### config.mk
export PLATFORM = ihp-sg13g2
export DESIGN_NAME = ntt_butterfly_pipe
export DESIGN_NICKNAME = d
export VERILOG_FILES = /design/src/rtl/ntt_pkg.sv /design/src/rtl/mod_mul_barrett.sv /design/src/rtl/ntt_butterfly_pipe.sv
export SDC_FILE = /design/constraint.sdc
export NUM_CORES = 2
export LEC_CHECK = 0
export BUFFER_PORTS_ARGS = -buffer_cell sg13g2_buf_2
export CAP_MARGIN = 20
export CORE_ASPECT_RATIO = 0.75
export CORE_MARGIN = 20
export CORE_UTILIZATION = 30
export DETAILED_ROUTE_END_ITERATION = 10
export GPL_TIMING_DRIVEN = 0
export SKIP_LAST_GASP = 1
export SLEW_MARGIN = 20
export SYNTH_ARGS = -nofsm -noshare
export SYNTH_HDL_FRONTEND = slang
export SYNTH_SLANG_ARGS = --single-unit
### constraint.sdc
create_clock -name clk -period 6.64 [get_ports clk]
set_clock_uncertainty 0.15 [all_clocks]
set_input_delay 0 -clock clk [delete_from_list [all_inputs] [get_ports clk]]
set_output_delay 0 -clock clk [all_outputs]
set_load 0.05 [all_outputs]
### src/rtl/ntt_pkg.sv
// ---------------------------------------------------------------------------
// ntt_pkg
// Shared definitions for the NTT butterfly datapath:
//   bf_mode_e  - butterfly flavour (Cooley-Tukey forward, Gentleman-Sande inverse)
//   BF_LAT     - accept-to-present latency of ntt_butterfly_pipe, in cycles
//   barrett_mu - Barrett constant floor(2^(2K) / q), evaluated at elaboration
//   inv2_mod   - x * 2^-1 mod q for x < q (halving in the odd/even form)
// ---------------------------------------------------------------------------
package ntt_pkg;

  typedef enum logic {
    BF_CT = 1'b0,
    BF_GS = 1'b1
  } bf_mode_e;

  localparam int BF_LAT = 4;

  // 2^(2K) can exceed 64 bits for K = 32, so the division runs in a wide temporary.
  function automatic longint unsigned barrett_mu(input longint unsigned q, input int k);
    logic [129:0] num;
    num = 130'd1 << (2 * k);
    return 64'(num / 130'(q));
  endfunction

  // For odd q, x/2 mod q is x>>1 when x is even and (x+q)>>1 when x is odd.
  function automatic longint unsigned inv2_mod(input longint unsigned x, input longint unsigned q);
    longint unsigned t;
    t = x;
    if (t[0]) t = t + q;
    return t >> 1;
  endfunction

endpackage

### src/rtl/mod_mul_barrett.sv
// ---------------------------------------------------------------------------
// mod_mul_barrett
// Three-register modular multiplier r = x*y mod Q using Barrett reduction.
//   reg 1: full 2W-bit product
//   reg 2: quotient estimate (product carried alongside)
//   reg 3: remainder after at most two conditional subtractions of Q
// The whole pipeline moves only when en=1; valid tracking lives in the parent.
// Ports:
//   clk - clock
//   en  - pipeline advance
//   x,y - operands, both < Q
//   r   - x*y mod Q, three enabled cycles after x,y are presented
// ---------------------------------------------------------------------------
module mod_mul_barrett
  import ntt_pkg::*;
#(
  parameter int              W = 32,
  parameter longint unsigned Q = 40961
) (
  input  logic         clk,
  input  logic         en,
  input  logic [W-1:0] x,
  input  logic [W-1:0] y,
  output logic [W-1:0] r
);

  localparam int              K   = $clog2(Q);
  localparam int              PW  = 2 * W;
  localparam int              EW  = 2 * K + 2;
  localparam logic [K:0]      MU  = (K + 1)'(barrett_mu(Q, K));
  localparam logic [PW-1:0]   Q_P = PW'(Q);
  localparam logic [W+1:0]    Q_R = (W + 2)'(Q);

  logic [PW-1:0] prod_s1;
  logic [PW-1:0] prod_s2;
  logic [K:0]    q_est_s2;

  logic [K:0]    prod_hi;
  logic [EW-1:0] q_prod;
  logic [K:0]    q_est;
  logic [W+1:0]  r_raw;
  logic [W+1:0]  r_fix1;
  logic [W+1:0]  r_fix2;

  // prod < Q^2 < 2^(2K), so prod>>(K-1) fits in K+1 bits, and MU < 2^(K+1).
  always_comb begin
    prod_hi = (K + 1)'(prod_s1 >> (K - 1));
    q_prod  = EW'(prod_hi) * EW'(MU);
    q_est   = (K + 1)'(q_prod >> (K + 1));
  end

  // The estimate undershoots the true quotient by at most 2, so r_raw < 3Q.
  always_comb begin
    r_raw  = (W + 2)'(prod_s2 - PW'(q_est_s2) * Q_P);
    r_fix1 = (r_raw  >= Q_R) ? r_raw  - Q_R : r_raw;
    r_fix2 = (r_fix1 >= Q_R) ? r_fix1 - Q_R : r_fix1;
  end

  // NOTE: non-blocking assignments let every register sample the pre-edge value
  // of its predecessor, which is what makes this a pipeline instead of a chain.
  // NOTE: pure datapath registers carry no reset; their contents only matter
  // when the parent's matching valid bit is set, and that bit is reset.
  always_ff @(posedge clk) begin
    if (en) begin
      prod_s1  <= PW'(x) * PW'(y);
      prod_s2  <= prod_s1;
      q_est_s2 <= q_est;
      r        <= W'(r_fix2);
    end
  end

endmodule

### src/rtl/ntt_butterfly_pipe.sv
// ---------------------------------------------------------------------------
// ntt_butterfly_pipe
// Multi-lane radix-2 NTT butterfly with valid/ready flow control.
//   CT (mode 0): P = B*W;  A' = A+P;  B' = A-P            (all mod Q)
//   GS (mode 1): A' = A+B; B' = (A-B)*W; optional halving of both (all mod Q)
// Register chain (one whole-pipeline advance per step):
//   s0  : captured inputs; GS add/sub and multiplier operand select follow it
//   s1-3: the three registers of mod_mul_barrett, sideband carried in step
//   out : CT add/sub and GS halving, presented to the consumer
// Ports:
//   clk, reset          - clock, synchronous active-high reset
//   in_valid/in_ready   - input handshake (in_ready does not depend on in_valid)
//   in_mode, in_halve   - butterfly flavour, GS halving request
//   in_a, in_b, in_w    - per-lane operands, lane i at [i*W +: W]
//   in_tag              - opaque tag returned with the result
//   out_valid/out_ready - output handshake
//   out_a, out_b        - per-lane results
//   out_tag             - tag of the presented transaction
// ---------------------------------------------------------------------------
module ntt_butterfly_pipe
  import ntt_pkg::*;
#(
  parameter int              W     = 32,
  parameter longint unsigned Q     = 40961,
  parameter int              LANES = 1,
  parameter int              TAG_W = 8
) (
  input  logic                 clk,
  input  logic                 reset,
  input  logic                 in_valid,
  output logic                 in_ready,
  input  logic                 in_mode,
  input  logic                 in_halve,
  input  logic [LANES*W-1:0]   in_a,
  input  logic [LANES*W-1:0]   in_b,
  input  logic [LANES*W-1:0]   in_w,
  input  logic [TAG_W-1:0]     in_tag,
  output logic                 out_valid,
  input  logic                 out_ready,
  output logic [LANES*W-1:0]   out_a,
  output logic [LANES*W-1:0]   out_b,
  output logic [TAG_W-1:0]     out_tag
);

  localparam int         LW  = LANES * W;
  localparam logic [W:0] Q_X = (W + 1)'(Q);

  typedef struct packed {
    logic             valid;
    bf_mode_e         mode;
    logic             halve;
    logic [TAG_W-1:0] tag;
  } side_t;

  function automatic logic [W-1:0] add_mod(input logic [W-1:0] x, input logic [W-1:0] y);
    logic [W:0] s;
    s = {1'b0, x} + {1'b0, y};
    if (s >= Q_X) s = s - Q_X;
    return W'(s);
  endfunction

  function automatic logic [W-1:0] sub_mod(input logic [W-1:0] x, input logic [W-1:0] y);
    logic [W:0] s;
    if (x >= y) s = {1'b0, x} - {1'b0, y};
    else        s = {1'b0, x} + Q_X - {1'b0, y};
    return W'(s);
  endfunction

  function automatic logic [W-1:0] halve_mod(input logic [W-1:0] x);
    logic [W:0] s;
    s = {1'b0, x} + (x[0] ? Q_X : '0);
    return W'(s >> 1);
  endfunction

  logic    advance;
  side_t   s0_side, s1_side, s2_side, s3_side;
  logic [LW-1:0] s0_a, s0_b, s0_w;
  // A in CT mode, (A+B) mod Q in GS mode; travels beside the multiplier.
  logic [LW-1:0] keep_s0, s1_keep, s2_keep, s3_keep;
  logic [LW-1:0] mul_x, mul_r, res_a, res_b;

  // Everything moves together; a full output register that is not being
  // drained freezes the whole chain, bubbles included.
  assign advance  = !out_valid || out_ready;
  assign in_ready = advance;

  always_ff @(posedge clk) begin
    if (reset) begin
      s0_side   <= '0;
      s1_side   <= '0;
      s2_side   <= '0;
      s3_side   <= '0;
      out_valid <= 1'b0;
      out_a     <= '0;
      out_b     <= '0;
      out_tag   <= '0;
    end else if (advance) begin
      s0_side   <= '{valid: in_valid, mode: bf_mode_e'(in_mode), halve: in_halve, tag: in_tag};
      s1_side   <= s0_side;
      s2_side   <= s1_side;
      s3_side   <= s2_side;
      out_valid <= s3_side.valid;
      out_a     <= res_a;
      out_b     <= res_b;
      out_tag   <= s3_side.tag;
    end
  end

  always_ff @(posedge clk) begin
    if (advance) begin
      s0_a    <= in_a;
      s0_b    <= in_b;
      s0_w    <= in_w;
      s1_keep <= keep_s0;
      s2_keep <= s1_keep;
      s3_keep <= s2_keep;
    end
  end

  for (genvar i = 0; i < LANES; i++) begin : g_lane
    logic [W-1:0] a0, b0;
    logic [W-1:0] keep3, prod3;
    logic [W-1:0] ra, rb;

    assign a0 = s0_a[i*W +: W];
    assign b0 = s0_b[i*W +: W];

    assign keep_s0[i*W +: W] = (s0_side.mode == BF_GS) ? add_mod(a0, b0) : a0;
    assign mul_x[i*W +: W]   = (s0_side.mode == BF_GS) ? sub_mod(a0, b0) : b0;

    mod_mul_barrett #(
      .W (W),
      .Q (Q)
    ) u_mul (
      .clk (clk),
      .en  (advance),
      .x   (mul_x[i*W +: W]),
      .y   (s0_w[i*W +: W]),
      .r   (mul_r[i*W +: W])
    );

    assign keep3 = s3_keep[i*W +: W];
    assign prod3 = mul_r[i*W +: W];

    // NOTE: both results get a value before any branch, so no path through
    // this block leaves them unassigned and no latch can be inferred.
    always_comb begin
      ra = add_mod(keep3, prod3);
      rb = sub_mod(keep3, prod3);
      if (s3_side.mode == BF_GS) begin
        ra = keep3;
        rb = prod3;
        if (s3_side.halve) begin
          ra = halve_mod(ra);
          rb = halve_mod(rb);
        end
      end
    end

    assign res_a[i*W +: W] = ra;
    assign res_b[i*W +: W] = rb;
  end

endmodule

## Yosys cells after proc, flatten, opt, wreduce, memory -nomap -nowiden

Index checks and enable logic that the tools add are counted.

| word-level totals | value |
|---|---|
| flip-flop bits (word level) | 426 |
| input bits | 110 |
| output and inout bits | 74 |

| operators by class | value |
|---|---|
| add/sub/neg operators | 15 |
| $mul | 3 |
| $lt $le $gt $ge | 6 |
| multiplexer cells | 14 |
| reductions and logical operators | 2 |

Operators by type and width:

| kind | count |
|---|---|
| $mux 32 | 11 |
| $sub 32x32->32 | 4 |
| $sub 32x16->32 const B | 3 |
| $ge 34x16->1 const B | 2 |
| $add 32x16->33 | 2 |
| $add 32x32->33 | 2 |
| $ge 33x16->1 const B | 2 |
| $add 32x16->32 const B | 2 |
| $ge 32x32->1 | 2 |
| $mul 17x17->34 const B | 1 |
| $mul 32x32->34 | 1 |
| $mux 34 | 1 |
| $sub 34x16->34 const B | 1 |
| $sub 34x33->34 | 1 |
| $mul 17x16->33 const B | 1 |
| $mux 16 | 2 |
| $logic_not 1->1 | 1 |
| $logic_or 1x1->1 | 1 |

## Logic depth before layout (Yosys ltp)

| depth | value |
|---|---|
| depth after elaboration | 6 |
| gate-level depth with buffers | 59 |
| mapped depth without buffers | 36 |

## Hierarchy

From an unflattened synthesis, not the netlist that was laid out.

| unflattened totals | value |
|---|---|
| cells, all modules | 10810 |
| area total of the unflattened synthesis | 124366.9 um2 |

By module, submodules not included:

| module | times used | cells each | area each (um2) | sequential area each (um2) |
|---|---|---|---|---|
| mod_mul_barrett | 1 | 6661 | 71995.2 | 5731.7 |
| ntt_butterfly_pipe | 1 | 4149 | 52371.7 | 15137.5 |

## Worst setup path before layout

OpenSTA, ideal clock, no wires.

| timing path | value |
|---|---|
| path type | register -> register |
| start point | register s0_a[2] (netlist: g_lane[0].a0[2]) |
| end point | register g_lane[0].u_mul.prod_s1[33] |
| library setup time | 126 ps |
| arrival | 5659 ps |
| data required time | 6364 ps |
| path slack | 705 ps |
| stages on the path, launching flop included | 55 |
| period minus slack after synthesis | 5935 ps |
| cells stage by stage | dfrbpq_1 -> buf_16 -> nor2b_2 -> buf_8 -> o21ai_1 -> buf_4 -> a221oi_1 -> nor2_2 -> or2_1 -> a221oi_1 -> buf_2 -> a21o_2 -> buf_8 -> nand4_1 -> buf_4 -> o21ai_1 -> and3_2 -> buf_8 -> (+19 left out) -> a21o_1 -> buf_1 -> a21oi_1 -> or4_1 -> buf_1 -> a22oi_1 -> buf_2 -> o21ai_1 -> a221oi_1 -> o21ai_1 -> nand3_1 -> buf_4 -> nand2_2 -> nand2_2 -> nand3_1 -> a221oi_1 -> xnor2_1 -> o21ai_1 |

| on the way | value |
|---|---|
| longest elaborated chain between the ends | 5 |
| elaborated cells on any way between the ends | 7 |
| those cells by class | 3 x add/sub; 1 x mul; 1 x order compare; 2 x mux |

Ends and longest elaborated chain:

| what | line | source |
|---|---|---|
| from (decl) | ntt_butterfly_pipe.sv:77 | `logic [LW-1:0] s0_a, s0_b, s0_w;` |
| from (signal assigned) | ntt_butterfly_pipe.sv:111 | `s0_a <= in_a;` |
| $add 32x16->32 | ntt_butterfly_pipe.sv:65 | `else s = {1'b0, x} + Q_X - {1'b0, y};` |
| $sub 32x32->32 | ntt_butterfly_pipe.sv:65 |  |
| $mux 32 (*) | ntt_butterfly_pipe.sv:64 | `if (x >= y) s = {1'b0, x} - {1'b0, y};` |
| $mux 32 (*) | ntt_butterfly_pipe.sv:129 | `assign mul_x[i*W +: W] = (s0_side.mode == BF_GS) ? sub_mod(a0, b0) : b0;` |
| $mul 32x32->34 (*) | mod_mul_barrett.sv:65 | `prod_s1 <= PW'(x) * PW'(y);` |
| to (signal assigned) | mod_mul_barrett.sv:65 |  |
| to (decl) | mod_mul_barrett.sv:34 | `logic [PW-1:0] prod_s1;` |

Mark *: on every way between the ends. The rest lies on a longest branch, timed or not.
A chain may end at the register's enable or synchronous reset.

## Final worst setup path

| timing path | value |
|---|---|
| start point | register s0_a[10] (netlist: g_lane[0].a0[10]) |
| end point | register g_lane[0].u_mul.prod_s1[32] |

The elaborated chain is that of the path after synthesis.

==> qor.yml <==
run_status:
  status: "complete, but fails checks"
  violations: "max-fanout violations, negative setup slack"
final_layout:
  nFillCells: 29700
  fin_nets: 13900
  stdcell_count: 13800
  multi_input_area_um2: 97200
  drive_gt1_share_pct: 7.79
  fin_util_pct: 35.0
  seqCellArea_um2: 20900
  area_delta_synth_final_pct: 15.4
yosys:
  syn_inst: 11900
  ys_ff_latch: 426
  seq_area_frac_synth_pct: 15.7
  yosysUniqueCellTypes: 42
  synth-main-ff-cell: "dfrbpq_1"
  synth_top_area_cell: "dfrbpq_1"
  synth_area_leaders: "dfrbpq_1 (16%), xnor2_1 (13%), nand2_1 (9.0%), o21ai_1 (9.0%), a21oi_1 (6.5%)"
  synth.most_common_cell: "nand2_1"
  syn_area_um2: 133000
  ys_top_cells_by_count: "nand2_1 (1650), o21ai_1 (1318), xnor2_1 (1180), buf_1 (1129), nor2_1 (1046)"
  yosys.area.top_type_share_pct: 15.7
  yosys_warnings: 1
  syn_area_per_cell_um2: 11.2
worst_setup_path:
  critPathSlowestCell: "nor4_2"
  r2r_start: "g_lane[0].a0[10]"
  crit_top_cell: "o21ai_1"
  crit_fanout: 8
  timing.rr.end: "g_lane[0].u_mul.prod_s1[32]"
  worst-endpoint-required_ns: 6.68
  reg2reg_depth: 55
  end_kind: "flip-flop"
  cp_top_family: "simple AND/OR/NAND/NOR gates"
  critPathBufInv: 21
  reg2reg_slack_ns: -1.50
  startpoint_type: "flip-flop"
  critPathMaxStageDelay_ns: 0.30
  worstPathArrival_ns: 8.18
  setup.worst_path.class: "reg -> reg"
clock_network:
  cts_max_path_buffers: 3
  cts_tree: "done"
  cts_buffers: 63
  htree_levels: 3
  cts_sinks: 426
  cts-root-buf: "buf_16"
  clock_latency_ns: 0.36
  clkTransAtPathRegs_ns: 0.03
hold_path:
  hold_depth: 4
  hold_path_class: "in -> reg"
  hold-path-endpoint: "g_lane[0].a0[8]"
  hold_start: "in_a[8]"
routing:
  drtIter0Drc: 6753
  ant_nets: 0
  vias: 88800
  wirelength_um: 451000
  first_pass_iters: 6
  wl_per_cell_um: 32.8
  drc: 0
  via_per_inst: 6.45
grt:
  grt_max_degree: 9
  overflow: 0
  grt_usage_pct: 11.1
  grt_pass1_wl_um: 640000
  grt_pass1_vias: 84200
  antenna_found_initial: 5
sta:
  setup_violations: 22
  rsz0062_at_grt: "yes"
  finalCritPeriodShare_pct: 123
  post-route-min-period_ns: 8.14
  drv_fanout: 1
  tns_ns: -16.97
  hold_viol: 0
  layout_setup_ws_ns: -1.50
  slew_viol_final: 0
  fmax_ghz: 0.123
  worst_pin_slew_ns: 0.695
  relSlewSlack_pct: 72.3
die:
  die_w_um: 809
  num_tap_cells: 0
  die_y_um: 617
  rows: 151
  core_area_um2: 439000
  initial_core_util_pct: 30.3
  dieArea_um2: 499000
  io_pins: 184
placement:
  dp.cells: 13100
  dp_hpwl_um: 372000
  gp_congestion: 0.560
  io_buffers: 183
run:
  max_cap_violations: 0
## area by class of cell
type	instances	area share [%]
antenna	8	0.0283
buffer	1540	9.21
clock buffer	66	1.95
inverter	312	1.13
multi-input combinational	9549	63.3
sequential	426	13.6
tie	426	2.01
timing repair buffer	1425	8.82
## routing by layer
| metal | vias to the layer above | wire length [um] | track usage, % |
|---|---|---|---|
| Metal1 | 42900 | - | - |
| Metal4 | 546 | 37000 | 1.03 |
| Metal3 | 4796 | 227000 | 20.9 |
| Metal2 | 40500 | 176000 | 21.7 |
| Metal5 | - | 10800 | 0.648 |
## worst register-to-register path, delay by kind of cell (launching register included)
| family | cells | stage delay, ns |
|---|---|---|
| buf+inv | 21 | 2.56 |
| flops | 1 | 0.17 |
| simple gates | 16 | 2.58 |
| mux | 1 | 0.16 |
| compound gates | 14 | 1.92 |
| xor+xnor | 3 | 0.45 |
## cell usage in the layout, fill, tap and decap left out, types with 10 or more instances in the layout
| cell type | count |
|---|---|
| tiehi | 426 |
| nor4_1 | 68 |
| a22oi_1 | 219 |
| a21o_1 | 291 |
| buf_1 | 2029 |
| buf_8 | 108 |
| nand2_2 | 31 |
| dfrbpq_1 | 422 |
| nor3_1 | 236 |
| and3_1 | 93 |
| buf_4 | 163 |
| buf_2 | 506 |
| nor2_2 | 27 |
| a21oi_2 | 53 |
| a221oi_1 | 199 |
| nand3_1 | 361 |
| nand2_1 | 1626 |
| and4_1 | 33 |
| dlygate4sd3_1 | 128 |
| nand4_1 | 127 |
| buf_16 | 96 |
| and2_1 | 274 |
| or2_1 | 194 |
| xnor2_1 | 1180 |
| nor4_2 | 17 |
| nand2b_1 | 273 |
| nor2b_2 | 10 |
| xor2_1 | 405 |
| or4_1 | 25 |
| a21oi_1 | 902 |
| nand3b_1 | 63 |
| nor2_1 | 1021 |
| nor2b_1 | 197 |
| nor3_2 | 27 |
| mux2_1 | 199 |
| inv_1 | 300 |
| or3_1 | 63 |
| o21ai_1 | 1318 |
## how the worst max path moves through the flow
stage	to	slack (ns)	cells past startpoint	startpoint
finish	g_lane[0].u_mul.prod_s1[32]	-1.50	55	g_lane[0].a0[10]
global route	g_lane[0].u_mul.prod_s1[33]	-1.73	63	g_lane[0].b0[27]
CTS	g_lane[0].u_mul.prod_s1[33]	-1.20	63	g_lane[0].b0[24]
detailed placement	g_lane[0].u_mul.prod_s1[32]	-3.80	64	g_lane[0].a0[1]
global placement	g_lane[0].u_mul.prod_s1[32]	-1.39	50	g_lane[0].a0[12]
floorplan	g_lane[0].u_mul.prod_s1[33]	0.70	54	g_lane[0].a0[2]
## kinds of logic (layout without fill, tap and decap cells)
family	after synthesis	after routing	share of synthesized area, %
simple gates	4777	4777	30.1
flops	426	426	15.7
compound gates	2988	2988	22.3
xor+xnor	1585	1585	17.3
buf+inv	1890	3343	11.9
mux	199	199	2.71
other cells	1	434	0.00545
## timing repair
item / CTS / global route
resized for setup: 321 / 173
endpoints found under the hold margin: 123 / 3
hold buffers: 125 / 3
setup buffers: 491 / 189
gates cloned: 0 / 0
pin swaps: 168 / 223
setup endpoints to repair: 137 / 150
## stage by stage
stage / instance area (um2) / setup slack (ns) / hold WS [ns]
floorplan: 136000 / 0.705 / -0.0544
finish: 154000 / -1.50 / 0.0610
detailed placement: 142000 / -3.80 / 0.0166
global route: 154000 / -1.73 / 0.0104
global placement: 138000 / -1.39 / 0.0147
CTS: 153000 / -1.20 / 0.00135
## state kept, by name (all words and copies together) (netlist names), 17 cells and up
signal,count
out_a,32
s2_keep,32
out_b,32
s1_keep,32
g_lane.u_mul.r,32
g_lane.b0,32
g_lane.u_mul.prod_s1,34
g_lane.u_mul.q_est_s2,17
g_lane.a0,32
s0_w,32
g_lane.u_mul.prod_s2,34
g_lane.keep3,32
Power is left out: the tool's default activity adds up to more than one toggle a clock period on the data nets, which glitch-free logic cannot reach.
